[src/rtl/spi_pkg.sv]
// Shared definitions for the SPI configuration sequencer: command fields, table entry
// type, FSM state type and the default configuration table.
package spi_pkg;

    localparam int unsigned MaxCmds = 16;
    localparam int unsigned FieldW  = 16; // widest cmd/exp field a table entry can carry

    // Field layout of the default 12-bit command word
    localparam int unsigned WrBit  = 11;
    localparam int unsigned AddrHi = 10;
    localparam int unsigned AddrLo = 8;
    localparam int unsigned DataHi = 7;
    localparam int unsigned DataLo = 0;

    typedef struct packed {
        logic [FieldW-1:0] cmd;
        logic [FieldW-1:0] exp;
        logic              chk;
    } cfg_entry_t;

    typedef cfg_entry_t [MaxCmds-1:0] cfg_table_t;

    typedef enum logic [2:0] {
        StIdle,
        StIssue,
        StRdWait,
        StGap,
        StDone
    } seq_state_e;

    function automatic cfg_entry_t mk_entry(input logic       wr,
                                            input logic [2:0] addr,
                                            input logic [7:0] data,
                                            input logic [7:0] exp,
                                            input logic       chk);
        cfg_entry_t e;
        e                    = '0;
        e.cmd[WrBit]         = wr;
        e.cmd[AddrHi:AddrLo] = addr;
        e.cmd[DataHi:DataLo] = data;
        e.exp[7:0]           = exp;
        e.chk                = chk;
        return e;
    endfunction

    function automatic cfg_table_t default_table();
        cfg_table_t t;
        t     = '0;
        t[0]  = mk_entry(1'b1, 3'd0, 8'hA5, 8'h00, 1'b0);
        t[1]  = mk_entry(1'b1, 3'd1, 8'h12, 8'h00, 1'b0);
        t[2]  = mk_entry(1'b0, 3'd3, 8'h00, 8'h5A, 1'b1);
        t[3]  = mk_entry(1'b1, 3'd2, 8'h3C, 8'h00, 1'b0);
        t[4]  = mk_entry(1'b1, 3'd4, 8'h81, 8'h00, 1'b0);
        t[5]  = mk_entry(1'b0, 3'd4, 8'h00, 8'h81, 1'b1);
        t[6]  = mk_entry(1'b1, 3'd5, 8'h07, 8'h00, 1'b0);
        t[7]  = mk_entry(1'b1, 3'd6, 8'hF0, 8'h00, 1'b0);
        t[8]  = mk_entry(1'b0, 3'd6, 8'h00, 8'hF0, 1'b1);
        t[9]  = mk_entry(1'b1, 3'd7, 8'h01, 8'h00, 1'b0);
        t[10] = mk_entry(1'b0, 3'd7, 8'h00, 8'h00, 1'b0);
        t[11] = mk_entry(1'b1, 3'd0, 8'h5A, 8'h00, 1'b0);
        t[12] = mk_entry(1'b0, 3'd0, 8'h00, 8'h5A, 1'b1);
        t[13] = mk_entry(1'b1, 3'd1, 8'hC3, 8'h00, 1'b0);
        t[14] = mk_entry(1'b1, 3'd2, 8'h99, 8'h00, 1'b0);
        t[15] = mk_entry(1'b0, 3'd1, 8'h00, 8'hC3, 1'b1);
        return t;
    endfunction

    localparam cfg_table_t DefaultTable = default_table();

endpackage

[src/rtl/spi_cfg_seq.sv]
// Walks a constant table of SPI commands: issues each with a valid/ready handshake,
// checks read data against expected values, and spaces commands by a fixed gap.
module spi_cfg_seq
    import spi_pkg::*;
#(
    parameter int unsigned CMD_WIDTH  = 12,
    parameter int unsigned READ_WIDTH = 8,
    parameter int unsigned NUM_CMDS   = 16,
    parameter int unsigned GAP_CYCLES = 100,
    parameter int unsigned RD_TIMEOUT = 1000,
    parameter cfg_table_t  TABLE      = DefaultTable
) (
    input  logic                  clk,
    input  logic                  rst_n,
    input  logic                  start,
    output logic [CMD_WIDTH-1:0]  cmd_out,
    output logic                  cmd_vld,
    input  logic                  cmd_rdy,
    input  logic                  read_vld,
    input  logic [READ_WIDTH-1:0] read_data,
    output logic                  busy,
    output logic                  done,
    output logic                  err,
    output logic                  timeout,
    output logic [3:0]            err_idx
);

    localparam int unsigned CntMax = (GAP_CYCLES > RD_TIMEOUT) ? GAP_CYCLES : RD_TIMEOUT;
    localparam int unsigned CntW   = $clog2(CntMax + 1);

    localparam logic [CntW-1:0] GapLast = CntW'(GAP_CYCLES - 1);
    localparam logic [CntW-1:0] RdLast  = CntW'(RD_TIMEOUT - 1);
    localparam logic [CntW-1:0] CntOne  = CntW'(1);
    localparam logic [3:0]      IdxLast = 4'(NUM_CMDS - 1);

    seq_state_e           state_q;
    logic [3:0]           idx_q;
    logic [3:0]           idx_nxt;
    logic [CntW-1:0]      cnt_q;
    logic [CMD_WIDTH-1:0] cmd_out_q;
    logic                 cmd_vld_q;
    logic                 busy_q;
    logic                 done_q;
    logic                 err_q;
    logic                 timeout_q;
    logic [3:0]           err_idx_q;
    logic                 rd_mismatch;

    assign idx_nxt     = idx_q + 4'd1;
    assign rd_mismatch = TABLE[idx_q].chk &&
                         (read_data != TABLE[idx_q].exp[READ_WIDTH-1:0]);

    always_ff @(posedge clk or negedge rst_n) begin
        if (!rst_n) begin
            state_q   <= StIdle;
            idx_q     <= '0;
            cnt_q     <= '0;
            cmd_out_q <= '0;
            cmd_vld_q <= 1'b0;
            busy_q    <= 1'b0;
            done_q    <= 1'b0;
            err_q     <= 1'b0;
            timeout_q <= 1'b0;
            err_idx_q <= '0;
        end else begin
            unique case (state_q)
                StIdle, StDone: begin
                    if (start) begin
                        state_q   <= StIssue;
                        idx_q     <= '0;
                        cnt_q     <= '0;
                        cmd_out_q <= TABLE[0].cmd[CMD_WIDTH-1:0];
                        cmd_vld_q <= 1'b1;
                        busy_q    <= 1'b1;
                        done_q    <= 1'b0;
                        err_q     <= 1'b0;
                        timeout_q <= 1'b0;
                        err_idx_q <= '0;
                    end
                end
                StIssue: begin
                    // cmd_vld_q is always high in this state, so cmd_rdy alone completes it
                    if (cmd_rdy) begin
                        cmd_vld_q <= 1'b0;
                        cnt_q     <= '0;
                        state_q   <= cmd_out_q[CMD_WIDTH-1] ? StGap : StRdWait;
                    end
                end
                StRdWait: begin
                    if (read_vld) begin
                        if (rd_mismatch) begin
                            err_q <= 1'b1;
                            if (!err_q) begin
                                err_idx_q <= idx_q;
                            end
                        end
                        cnt_q   <= '0;
                        state_q <= StGap;
                    end else if (cnt_q == RdLast) begin
                        err_q     <= 1'b1;
                        timeout_q <= 1'b1;
                        if (!err_q) begin
                            err_idx_q <= idx_q;
                        end
                        cnt_q   <= '0;
                        busy_q  <= 1'b0;
                        done_q  <= 1'b1;
                        state_q <= StDone;
                    end else begin
                        cnt_q <= cnt_q + CntOne;
                    end
                end
                StGap: begin
                    if (cnt_q == GapLast) begin
                        cnt_q <= '0;
                        if (idx_q == IdxLast) begin
                            busy_q  <= 1'b0;
                            done_q  <= 1'b1;
                            state_q <= StDone;
                        end else begin
                            idx_q     <= idx_nxt;
                            cmd_out_q <= TABLE[idx_nxt].cmd[CMD_WIDTH-1:0];
                            cmd_vld_q <= 1'b1;
                            state_q   <= StIssue;
                        end
                    end else begin
                        cnt_q <= cnt_q + CntOne;
                    end
                end
                default: begin
                    state_q <= StIdle;
                end
            endcase
        end
    end

    assign cmd_out = cmd_out_q;
    assign cmd_vld = cmd_vld_q;
    assign busy    = busy_q;
    assign done    = done_q;
    assign err     = err_q;
    assign timeout = timeout_q;
    assign err_idx = err_idx_q;

endmodule

[config.mk]
export PLATFORM = ihp-sg13g2
export DESIGN_NAME = spi_cfg_seq
export DESIGN_NICKNAME = d
export VERILOG_FILES = /design/src/rtl/spi_pkg.sv /design/src/rtl/spi_cfg_seq.sv
export SDC_FILE = /design/constraint.sdc
export NUM_CORES = 1
export LEC_CHECK = 0
export ABC_AREA = 1
export BUFFER_PORTS_ARGS = -buffer_cell sg13g2_buf_4
export CAP_MARGIN = 10
export CORE_MARGIN = 24
export CORE_UTILIZATION = 58
export CTS_CLUSTER_SIZE = 7
export DETAILED_ROUTE_END_ITERATION = 10
export PLACE_DENSITY = 0.82
export REMOVE_ABC_BUFFERS = 1
export SYNTH_ARGS = -nofsm -noshare
export SYNTH_HDL_FRONTEND = slang
export SYNTH_SLANG_ARGS = --single-unit
export TNS_END_PERCENT = 100
[constraint.sdc]
create_clock -name clk -period 1.6 [get_ports clk]
set_clock_uncertainty 0.05 [all_clocks]
set_input_delay 0.08 -clock clk [delete_from_list [all_inputs] [get_ports clk]]
set_output_delay 0.08 -clock clk [all_outputs]
set_load 0.1 [all_outputs]
Word-level counts from Yosys, hierarchy flattened --
Memories as Yosys holds them, arrays and structs flattened. Index checks and enable logic that the tools add are counted.
Storage, ports and cells: bits in registers 38, bits in read-only memories 1056, input bits 13, output and inout port bits 21, logic and storage cells 97, memories 2
Memory list:
- (name not given) | words 16, width 33, rd ports 1, clocked after Yosys merged registers in 0, wr ports 0, RTL line spi_cfg_seq.sv:122 | cmd_out_q <= TABLE[idx_nxt].cmd[CMD_WIDTH-1:0];
- (name not given) | words 16, width 33, rd ports 1, clocked after Yosys merged registers in 0, wr ports 0, RTL line spi_cfg_seq.sv:51 | (read_data != TABLE[idx_q].exp[READ_WIDTH-1:0]);
Operators by class: add/subtract/negate cells 2, order comparisons 2, equal/unequal tests 17, muxes and demuxes 49, reductions and logical operators 15
Operator list (number):
- $mux W10 | 5
- $pmux W10 S4 | 1
- $mux W12 | 3
- $mux W29 | 1
- $mux W4 | 7
- $pmux W12 S2 | 1
- $mux W3 | 6
- $mux W1 | 16
- $pmux W4 S2 | 2
- $reduce_and A4 Y1 | 4
- $ne A2 B2 Y1 const B | 7
- $pmux W3 S4 | 1
- $add A10 B1 Y10 const B | 1
- $eq A10 B10 Y1 const B | 1
- $eq A10 B7 Y1 const B | 1
- $lt A4 B5 Y1 const B | 2
- $mux W9 | 1
- $pmux W1 S3 | 3
- $ne A8 B8 Y1 | 1
- $eq A3 B2 Y1 const B | 2
- $ne A3 B3 Y1 const B | 2
- $reduce_and A6 Y1 | 1
- $reduce_bool A3 Y1 | 2
- $reduce_and A5 Y1 | 1
- 11 further kinds | 13

Longest topological paths before layout --
Gate-level depths: netlist of the first run.
depth after elaboration 7, gate-level depth with buffers 14, gate-level depth less buffers 14

Least setup slack after synthesis of the first run --
No wires, ideal clock.
path kind register to register, start register idx_q[0], end register err_idx_q[0], in the netlist err_idx[0], setup time 0.120 ns, data arrival time 1.157 ns, required time 1.430 ns, path slack 0.273 ns, cell stages (with the launch flop) 14, buffers on the path 1, clock period less this slack 1.327 ns, cell sequence dfrbpq_1 > buf_16 > nor2_2 > nand3_1 > nand2_2 > xnor2_1 > nand2_1 > nor2_1 > nand3_1 > nand2_1 > nand2_2 > nand3_1 > nand2_1 > nand2_1
Between the ends: word-level cells in the longest chain between the ends 6, elaborated cells between the ends (all ways) 11, those cells by class eq/ne: 2; mux: 6; reduce/logical: 2; memory: 1
RTL lines:
- from (decl) | RTL line spi_cfg_seq.sv:37 | logic [3:0] idx_q;
- from (signal assigned) | RTL line spi_cfg_seq.sv:121 | idx_q <= idx_nxt;
- $mem_v2 Z16 W33
- $mux W9 (not written as such) | RTL line spi_cfg_seq.sv:51
- $ne A8 B8 Y1 | RTL line spi_cfg_seq.sv:51
- $logic_and A1 B1 Y1 | RTL line spi_cfg_seq.sv:50 | assign rd_mismatch = TABLE[idx_q].chk &&
- $ne A3 B3 Y1 (no source line)
- $reduce_and A4 Y1 (no source line)
- to (signal assigned) | RTL line spi_cfg_seq.sv:94 | err_idx_q <= idx_q;
- to (signal assigned) | RTL line spi_cfg_seq.sv:103 | err_idx_q <= idx_q;
- to (decl) | RTL line spi_cfg_seq.sv:46 | logic [3:0] err_idx_q;
Several ways; a longest one is shown, not always the timed one. The select of a mux whose other input is x is not followed. A chain may end at the register's enable or synchronous reset.

Final worst setup path of the first run --
start register cnt_q[5], end register cmd_out_q[10], in the netlist cmd_out[10]
Between the ends: word-level cells in the longest chain between the ends 3
RTL lines:
- from (decl) | RTL line spi_cfg_seq.sv:39 | logic [CntW-1:0] cnt_q;
- from (signal assigned) | RTL line spi_cfg_seq.sv:110 | cnt_q <= cnt_q + CntOne;
- from (signal assigned) | RTL line spi_cfg_seq.sv:127 | cnt_q <= cnt_q + CntOne;
- $eq A10 B7 Y1 | RTL line spi_cfg_seq.sv:114 | if (cnt_q == GapLast) begin
- $ne A2 B2 Y1 (no source line)
- $reduce_and A4 Y1 (no source line)
- to (signal assigned) | RTL line spi_cfg_seq.sv:72 | cmd_out_q <= TABLE[0].cmd[CMD_WIDTH-1:0];
- to (signal assigned) | RTL line spi_cfg_seq.sv:122
- to (decl) | RTL line spi_cfg_seq.sv:40 | logic [CMD_WIDTH-1:0] cmd_out_q;
No other way between the ends.

==> results by group, run 1 <==
Cells and area
  – Utilization after layout: about three quarters
  – Share of layout cells above drive strength 1: approximately a fifth
  – Antenna cells: 0
  – Fin cells: about 370
  – Final #Nets: 387
  – Filler Cell Count: roughly 330
  – Area grow syn2layout: 19.2%

Global routing
  – Total Routing Usage GR: roughly 6.5%
  – Vias in the first global route: roughly 2300
  – Largest net degree at the start of global routing: 9
  – Grt Metal3 use: a little over a tenth
  – GR Overflow Total: 0
  – First-pass GRT wire length: between 10000 and 15000 µm
  – Top Usage Layer GRT: Metal2
  – Initial antenna violation count: 0
  – Metal4 Use GR: 0%
  – Global Route Metal2 Usage: between 15 and 20%

Routing
  – Drt drc: 0
  – Vias per Instance: between 5 and 6
  – WL/cell: between 20 and 25 µm
  – Antenna viol nets, final: 0
  – 1st-iter DRT viols: ~170
  – Drt total wl: about 8200 µm
  – TritonRoute pass-1 iters: 4
  – Via count: between 2000 and 2500

Floorplanning
  – Starting Density: around three fifths
  – Die ar.: 17600 µm²
  – Die width: 133 µm
  – I/O pin count: 34
  – Tap cells: 0
  – Chip Height: between 100 and 150 µm
  – Core ar.: approximately 6700 µm²
  – Rows: 21

CTS
  – CTS HTree Levels: 3
  – CTS tree: done
  – Clk sinks: 38
  – Clock transition at the registers of the reported paths: ~0.04 ns
  – Clock Latency Late Sink: 0.22 ns
  – Root Driver: buf_4
  – Longest Clk Path Bufs: 2
  – Total CTS buffers: 9

STA
  – Fin crit period: around 1.5 ns
  – Max-fanout violation count: 0
  – Sum Neg Setup Slack: 0 ns
  – Tcrit/Tclk final: 95.1%
  – Worst Tran Pin Value: ~0.25 ns
  – RSZ-0062 raised after global routing: yes
  – Slew margin rel.: around nine tenths
  – Final hold slack: 0.0260 ns
  – Hold Vio Cnt, Final: 0
  – Setup-failing EPs final: 0
  – Final Max Slew Viols: 0
  – FMAX: 657 MHz
  – Setup ws final: about 0.078 ns

Setup path
  – Most frequent CP cell: nand2_1
  – Crit path kind: flip-flop to flip-flop
  – Startpoint Class: flip-flop
  – Largest stage delay, worst path: approximately 0.22 ns
  – Crit-path max FO: 5
  – R2r endpoint: cmd_out[10]
  – Worst-path cell chain: nand2_2, nor3_2, nand2_1, o21ai_1, nand2_1, inv_1, nand2_2, nor2_2, buf_1, nand2_1, o21ai_1
  – Crit path required time: approximately 1.6 ns
  – R2R Setup Slk: between 0.07 and 0.08 ns
  – Critical path capture point type: flip-flop
  – Crit path DAT: roughly 1.6 ns
  – Critical Path Slowest Stage Cell: dfrbpq_1
  – Worst r2r path cells: 11
  – Reg2reg start: cnt_q[5]

Synth
  – Top_reg_cell synth: dfrbpq_1
  – Register area share after synthesis: about 45%
  – Avg Cell Area, Syn: between 10 and 15 µm²
  – YS warnings: 1
  – Area share of the largest cell type after synthesis: between 40 and 50%
  – Post-synthesis cell area: 4140 µm²
  – Most common cell in the synthesized netlist: nand2_1
  – Top area cells in the synthesized netlist: dfrbpq_1, nand2_1, nor2_1, o21ai_1, inv_1
  – #FFs+latches synth: 38
  – Most frequent cells after synthesis: nand2_1, nor2_1, inv_1, dfrbpq_1, o21ai_1
  – Post-Synthesis Cells: just over 300
  – Post-synth cell types: 31
  – Area leader, netlist: dfrbpq_1

Placed design
  – DP Wirelength: about 6400 µm
  – Place WS: around 0.084 ns
  – RD Place Congestion: ~0.52
  – # port buffers: 33
  – Dpl cells: around 360

Run status
  – Status: finished clean

Pwr
  – P_leak: between 100 and 150 nW
  – Peak supply drop: between 10 and 15 mV
  – Pwr Density: between 900 and 1000 nW/µm²

Hold path
  – Worst hold path type: input port to flip-flop
  – Worst Min Path Start: read_vld
  – Worst Hold Path Cells: 3
  – Hold endpoint: timeout

Run
  – MaxCap Viol Count: 0
-- per-layer routing --
| layer | share of wire (%) | vias to the layer above | wire length, µm |
|---|---|---|---|
| Metal5 | 0 | - | 0 |
| Metal4 | 3.3 | 0 | 270 |
| Metal3 | 46 | 58 | 3780 |
| Metal2 | 51 | 1000 | 4190 |
| Metal1 | - | 1168 | - |
-- how the worst max path moves through the flow --
stage,startpoint,endpoint,slack [ns],depth (start not counted)
after floorplan,idx_q[2],err_idx[0],0.18,14
after global placement,cnt_q[2],cmd_out[1],0.12,10
after detailed placement,idx_q[0],err_idx[1],0.08,14
after CTS,idx_q[0],err_idx[1],0.07,14
after global routing,cnt_q[5],cmd_out[10],-0.008,11
final,cnt_q[5],cmd_out[10],0.08,11
-- cell usage in the layout, fill, tap and decap left out, types with 2 or more instances in the layout --
cell type,Yosys,final
nor2_2,2,3
nor3_2,2,3
nand4_1,7,7
buf_2,1,3
dfrbpq_2,0,4
nand2_2,5,6
o21ai_1,25,25
nand2_1,62,61
xnor2_1,4,4
inv_2,3,3
a21oi_1,22,22
nor2_1,43,42
inv_1,39,41
nor3_1,13,12
nand3_1,18,18
nand2b_1,3,3
buf_4,1,44
a21o_1,5,5
and3_1,2,2
a22oi_1,2,2
buf_1,1,20
dfrbpq_1,38,34
-- registers in the layout, indices dropped and copies added (netlist names) --
| register | flops |
|---|---|
| busy | 1 |
| state_q | 3 |
| cmd_vld | 1 |
| cmd_out | 12 |
| timeout | 1 |
| cnt_q | 10 |
| err_idx | 4 |
| done | 1 |
| err | 1 |
| idx_q | 4 |
-- what timing repair did --
| item | CTS | global route |
|---|---|---|
| setup buffers | 0 | 6 |
| setup endpoints to repair | 0 | 8 |
| endpoints found under the hold margin | 1 | 0 |
| hold buffers | 1 | 0 |
| resized for setup | 0 | 11 |
-- through the flow --
stage	power, mW	cell area [µm²]
floorplan	3.43	4040
global placement	4.04	4690
detailed placement	4.08	4690
CTS	4.52	4840
global route	4.85	4940
finish	4.59	4940
-- report_power, final --
part | internal [mW] | switching [mW]
clock | 0.210 | 0.215
sequential | 1.73 | 0.153
combinational | 0.662 | 1.62
total | 2.60 | 1.99
-- worst max-delay path, delay by kind of cell, from the launching register on --
| kind | cells | cell delay (ns) |
|---|---|---|
| AO/OA/AOI/OAI | 2 | 0.30 |
| AND/OR/NAND/NOR | 7 | 0.62 |
| buffers and inverters | 2 | 0.20 |
| flip-flops | 1 | 0.22 |
-- kinds of logic after synthesis --
group,after synthesis,synth area share [%]
AOI/OAI and AO/OA,56,13.1
xor gates and xnor gates,5,1.75
buffers and inverters,48,8.32
DFF,38,44.9
and+or+nand+nor,161,31.9
-- cell type report --
| type | instances | area (µm²) | area share, % |
|---|---|---|---|
| clock buffers | 9 | 131 | 2.65 |
| multi-input cells | 222 | 1960 | 39.7 |
| flip-flops and latches | 38 | 1870 | 37.9 |
| repair buffers | 60 | 720 | 14.6 |
| inverters | 43 | 245 | 4.96 |
| clock inverters | 2 | 10.9 | 0.221 |
No activity file was read; power rests on OpenSTA's default activity.
==> run 2: changes to the inputs <==
Settings changed: BUFFER_PORTS_ARGS -buffer_cell sg13g2_buf_4 to not set, CORE_UTILIZATION 58 to 62, DONT_BUFFER_PORTS set to 1, PLACE_DENSITY 0.82 to 0.81.
==> results by group, run 2 (synthesis gave the netlist of run 1 again) <==
Global routing
  – Vias in the first global route: 2129 (-5.8%)
  – Initial antenna violation count: 0 (unchanged)
  – First-pass GRT wire length: 12500 µm (-4.5%)
  – GR Overflow Total: 0 (unchanged)
  – Total Routing Usage GR: 6.39% (-0.099 points)
  – Largest net degree at the start of global routing: 39 (+30)

Setup path
  – Largest stage delay, worst path: 0.22 ns (about the same)
  – Most frequent CP cell: nand2_1
  – Crit path DAT: 1.52 ns (-0.04 ns)
  – Startpoint Class: flip-flop
  – Critical path capture point type: flip-flop
  – Crit-path max FO: 8 (+3)
  – Crit path required time: 1.65 ns (about the same)
  – Worst-path cell chain: inv_4, buf_2, nand3_1, buf_4, nand2_1, nor2b_1, xor2_1, nand3_1, nand2_1, nand2_2, nand3_1, nand2_1, nand2_1
  – Crit path kind: flip-flop to flip-flop
  – Critical Path Slowest Stage Cell: dfrbpq_2

Floorplanning
  – Die width: 130 µm (-2.1%)
  – Tap cells: 0 (unchanged)
  – Core ar.: 6170 µm² (-8.0%)
  – Rows: 20 (-4.8%)
  – Starting Density: 67.1% (+5.4 points)
  – I/O pin count: 34 (unchanged)
  – Die ar.: 16800 µm² (-4.1%)
  – Chip Height: 130 µm (-2.1%)

STA
  – Slew margin rel.: 82.7% (-7.5 points)
  – Tcrit/Tclk final: 91.6% (-3.5 points)
  – Setup ws final: 0.135 ns (+0.0567 ns)
  – Max-fanout violation count: 0 (unchanged)
  – Setup-failing EPs final: 0 (unchanged)
  – FMAX: 682 MHz (+3.9%)
  – Fin crit period: 1.47 ns (-0.0567 ns)
  – Hold Vio Cnt, Final: 0 (unchanged)
  – Final hold slack: 0.0296 ns (+0.00358 ns)
  – Final Max Slew Viols: 0 (unchanged)
  – Worst Tran Pin Value: 0.435 ns (+0.188 ns)

Placed design
  – # port buffers: 0 (-100%)
  – Area post-placement: 4290 µm² (-8.4%)
  – DP Wirelength: 5830 µm (-8.8%)
  – Place WS: -0.00472 ns (-0.0889 ns)
  – RD Place Congestion: 0.495 (-4.1%)

CTS
  – Clock Latency Late Sink: 0.23 ns (about the same)
  – Total CTS buffers: 9 (unchanged)
  – CTS HTree Levels: 3 (unchanged)
  – CTS tree: done
  – Root Driver: buf_4
  – Longest Clk Path Bufs: 2 (unchanged)
  – Clock transition at the registers of the reported paths: 0.04 ns (about the same)
  – Clk sinks: 38 (unchanged)

Routing
  – 1st-iter DRT viols: 187 (+7.5%)
  – TritonRoute pass-1 iters: 4 (unchanged)
  – Via count: 2194 (-1.4%)
  – Drt total wl: 8050 µm (-2.2%)
  – WL/cell: 21.9 µm (-0.36%)
  – Antenna viol nets, final: 0 (unchanged)
  – Vias per Instance: 5.98 (+0.44%)
  – Drt drc: 0 (unchanged)

Cells and area
  – Finished Cell Area: 4650 µm² (-5.8%)
  – Most frequent cells in the layout: nand2_1, nor2_1, buf_1
  – Area grow syn2layout: 12.3%
  – Final #Nets: 380 (-1.8%)
  – Antenna cells: 0 (unchanged)
  – Share of layout cells above drive strength 1: 10.9% (-8.1 points)
  – Max reg flops: 12 (unchanged)
  – Commonest non-fill, non-tap cell in the layout: nand2_1
  – Utilization after layout: 75.4% (+1.8 points)

Run status
  – Status: finished clean

Run
  – MaxCap Viol Count: 0 (unchanged)

Pwr
  – Peak supply drop: 8.55 mV (-38%)
  – Pwr Density: 940 nW/µm² (+1.2%)
  – P_leak: 114 nW (-19%)

Hold path
  – Worst hold path type: input port to flip-flop
-- run 2: area by class of cell --
cell class,instances,area [µm²]
Clock inverter,2,10.9
Timing Repair Buffer,53,443
Clock buffer,9,131
Fill cell,311,1520
Multi-Input combinational cell,222,1950
Inverter,43,247
Sequential cell,38,1870
-- run 2: repair_timing --
action,CTS,global route
setup buffers,2,8
endpoints found under the hold margin,41,0
resized for setup,0,12
hold buffers,3,0
endpoints found under the setup margin,4,10
pin swaps,1,3
gates cloned,0,0
-- run 2: layer usage --
layer	vias to the layer above	share of wire (%)	routed length (µm)	track usage (%)
Metal5	-	0	0	0
Metal4	0	3.3	269	0
Metal3	55	48	3890	10.7
Metal2	982	48	3890	15.4
Metal1	1157	-	-	-
-- run 2: where the power goes --
| group | internal [mW] | switching, mW |
|---|---|---|
| clock network | 0.209 | 0.212 |
| registers | 1.73 | 0.139 |
| logic | 0.507 | 1.58 |
-- run 2: critical path: cells and delay by family, from the launching register on --
family,cells,cell delay (ns)
flip-flops,1,0.22
XOR/XNOR,1,0.13
AND/OR/NAND/NOR,9,0.68
buffers and inverters,3,0.24
-- run 2: final timing paths --
| check | start | end | slack (ns) | cells past startpoint |
|---|---|---|---|---|
| max in group asynchronous | rst_n | cmd_out[6] | 0.64 | 3 |
| worst min-delay path | cmd_rdy | state_q[1] | 0.03 | 2 |
| worst max-delay path | idx_q[3] | err_idx[3] | 0.13 | 13 |
| worst max register to register | idx_q[3] | err_idx[3] | 0.13 | 13 |
| min in group asynchronous | rst_n | state_q[1] | 0.46 | 2 |
| worst min register to register | cmd_out[1] | cmd_out[1] | 0.24 | 2 |
-- run 2: stage by stage --
stage	std cells	power [mW]	TNS (ns)
6_report	367	4.37	0
5_1_grt	367	4.65	-0.0407
4_1_cts	353	4.32	0
3_5_place_dp	337	3.87	-0.00472
3_3_place_gp	337	3.85	0
2_1_floorplan	303	3.43	0
==> run 3: changes to the inputs <==
Settings changed: CORE_UTILIZATION 62 to 30, PLACE_DENSITY 0.81 to not set, SKIP_CTS_REPAIR_TIMING set to 1.
==> results by group, run 3 (synthesis gave the netlist of run 1 again) <==
Run status
  – Status: finished, violations left
  – Failing checks: fanout limit

Floorplanning
  – Starting Density: 31.2% (-36 points)
  – I/O pin count: 34 (unchanged)
  – Tap cells: 0 (unchanged)
  – Die width: 166 µm (+28%)
  – Die ar.: 27400 µm² (+63%)
  – Core ar.: 13300 µm² (+120%)
  – Chip Height: 166 µm (+28%)
  – Rows: 30 (+50%)

Routing
  – Routed length on Metal4: 170 µm (-37%)
  – Drt drc: 0 (unchanged)
  – Length of routed wiring on Metal2: 4330 µm (+11%)
  – Antenna viol nets, final: 0 (unchanged)
  – 1st-iter DRT viols: 127 (-32%)
  – Via count: 2140 (-2.5%)
  – TritonRoute pass-1 iters: 4 (unchanged)
  – Drt total wl: 8110 µm (+0.70%)
  – Vias per Instance: 5.94 (-0.56%)
  – WL/cell: 22.5 µm (+2.7%)
  – Metal3 routed WL: 3610 µm (-7.2%)

Placed design
  – Dpl cells: 341 (+1.2%)
  – DP Wirelength: 6320 µm (+8.5%)
  – RD Place Congestion: 0.480 (-2.9%)
  – # port buffers: 0 (unchanged)

Cells and area
  – Filler Cell Count: 898 (+190%)
  – Antenna cells: 0 (unchanged)
  – Fin cells: 360 (-1.9%)
  – Most frequent cells in the layout: nand2_1, nor2_1, inv_1
  – Share of layout cells above drive strength 1: 9.44% (-1.5 points)
  – Commonest non-fill, non-tap cell in the layout: nand2_1
  – Final #Nets: 373 (-1.8%)
  – Area grow syn2layout: 11.0%
  – Max reg flops: 12 (unchanged)
  – Utilization after layout: 34.6% (-41 points)

STA
  – FMAX: 700 MHz (+2.6%)
  – Worst Tran Pin Value: 0.455 ns (+0.0201 ns)
  – Final Max Slew Viols: 0 (unchanged)
  – Setup-failing EPs final: 0 (unchanged)
  – Max-fanout violation count: 1 (+1)
  – Hold Vio Cnt, Final: 0 (unchanged)
  – Fin crit period: 1.43 ns (-0.0373 ns)
  – Slew margin rel.: 81.9% (-0.80 points)
  – Tcrit/Tclk final: 89.2% (-2.3 points)

Setup path
  – Startpoint Class: flip-flop
  – Critical Path Slowest Stage Cell: dfrbpq_2
  – Crit path required time: 1.65 ns (about the same)
  – Critical path capture point type: flip-flop
  – Largest stage delay, worst path: 0.24 ns (+0.02 ns)
  – Crit path DAT: 1.48 ns (-0.04 ns)
  – Crit-path max FO: 8 (unchanged)
  – Most frequent CP cell: nand3_1
  – Worst-path cell chain: buf_1, nand4_1, buf_2, nand3_1, nand3_1, nor2_1, nand3_1, nand2_1, nand2_2, nand3_1, nand2_1, nand2_1
  – Crit path kind: flip-flop to flip-flop

Pwr
  – P_leak: 553 nW (+380%)
  – Pwr Density: 946 nW/µm² (+0.65%)
  – Peak supply drop: 7.40 mV (-13%)

Run
  – MaxCap Viol Count: 0 (unchanged)

CTS
  – Clock Latency Late Sink: 0.22 ns (about the same)
  – Total CTS buffers: 9 (unchanged)
  – CTS HTree Levels: 3 (unchanged)
  – Clock transition at the registers of the reported paths: 0.04 ns (about the same)
  – Longest Clk Path Bufs: 2 (unchanged)
  – Root Driver: buf_4
  – Clk sinks: 38 (unchanged)
  – CTS tree: done

Global routing
  – First-pass GRT wire length: 13100 µm (+4.6%)
  – Total Routing Usage GR: 4.27% (-2.1 points)
  – Largest net degree at the start of global routing: 39 (unchanged)
  – GR Overflow Total: 0 (unchanged)
  – Initial antenna violation count: 0 (unchanged)
  – Vias in the first global route: 2175 (+2.2%)

Hold path
  – Worst hold path type: input port to flip-flop
## run 3: routing by layer
layer	part of all wire, %	track usage, %	up-vias
Metal1	-	-	1139
Metal4	2.1	0	0
Metal5	0	0	-
Metal2	53	10.2	965
Metal3	44	7.19	36
## run 3: layout make-up
type | instances | area (µm²) | area share (%)
Multi-Input combinational cell | 222 | 1940 | 42.2
Clock inverter | 2 | 10.9 | 0.237
Inverter | 43 | 247 | 5.37
Clock buffer | 9 | 131 | 2.84
Timing Repair Buffer | 46 | 403 | 8.76
Sequential cell | 38 | 1870 | 40.6
## run 3: path summary, 6_finish.rpt
path,start,endpoint,slack (ns),cells past startpoint
setup / recovery,idx_q[2],err_idx[2],0.17,12
hold / removal,read_vld,state_q[0],0.005,2
setup reg to reg,idx_q[2],err_idx[2],0.17,12
hold reg to reg,err_idx[1],err_idx[1],0.24,2
max in group asynchronous,rst_n,cnt_q[1],1.00,2
min in group asynchronous,rst_n,idx_q[1],0.45,2
## run 3: worst max-delay path, delay by kind of cell, from the launching register on
kind	cells	cell delay (ns)
AND/OR/NAND/NOR	10	0.76
flip-flops	1	0.24
buffers and inverters	2	0.24
## run 3: power breakdown
part	total (mW)	internal (mW)	switching (mW)
Combinational	2.07	0.494	1.58
Clock	0.423	0.210	0.213
Sequential	1.85	1.72	0.130
## run 3: through the flow
stage | setup TNS, ns | power, mW | setup WS (ns) | hold slack [ns] | area (µm²)
5_1_grt | -0.0476 | 4.65 | -0.0172 | 0.00330 | 4600
2_1_floorplan | 0 | 3.43 | 0.181 | 0.127 | 4040
3_3_place_gp | 0 | 3.89 | 0.118 | 0.149 | 4320
3_5_place_dp | 0 | 3.91 | 0.0908 | 0.155 | 4320
4_1_cts | 0 | 4.34 | 0.0733 | -0.0913 | 4460
6_report | 0 | 4.35 | 0.172 | 0.00489 | 4600
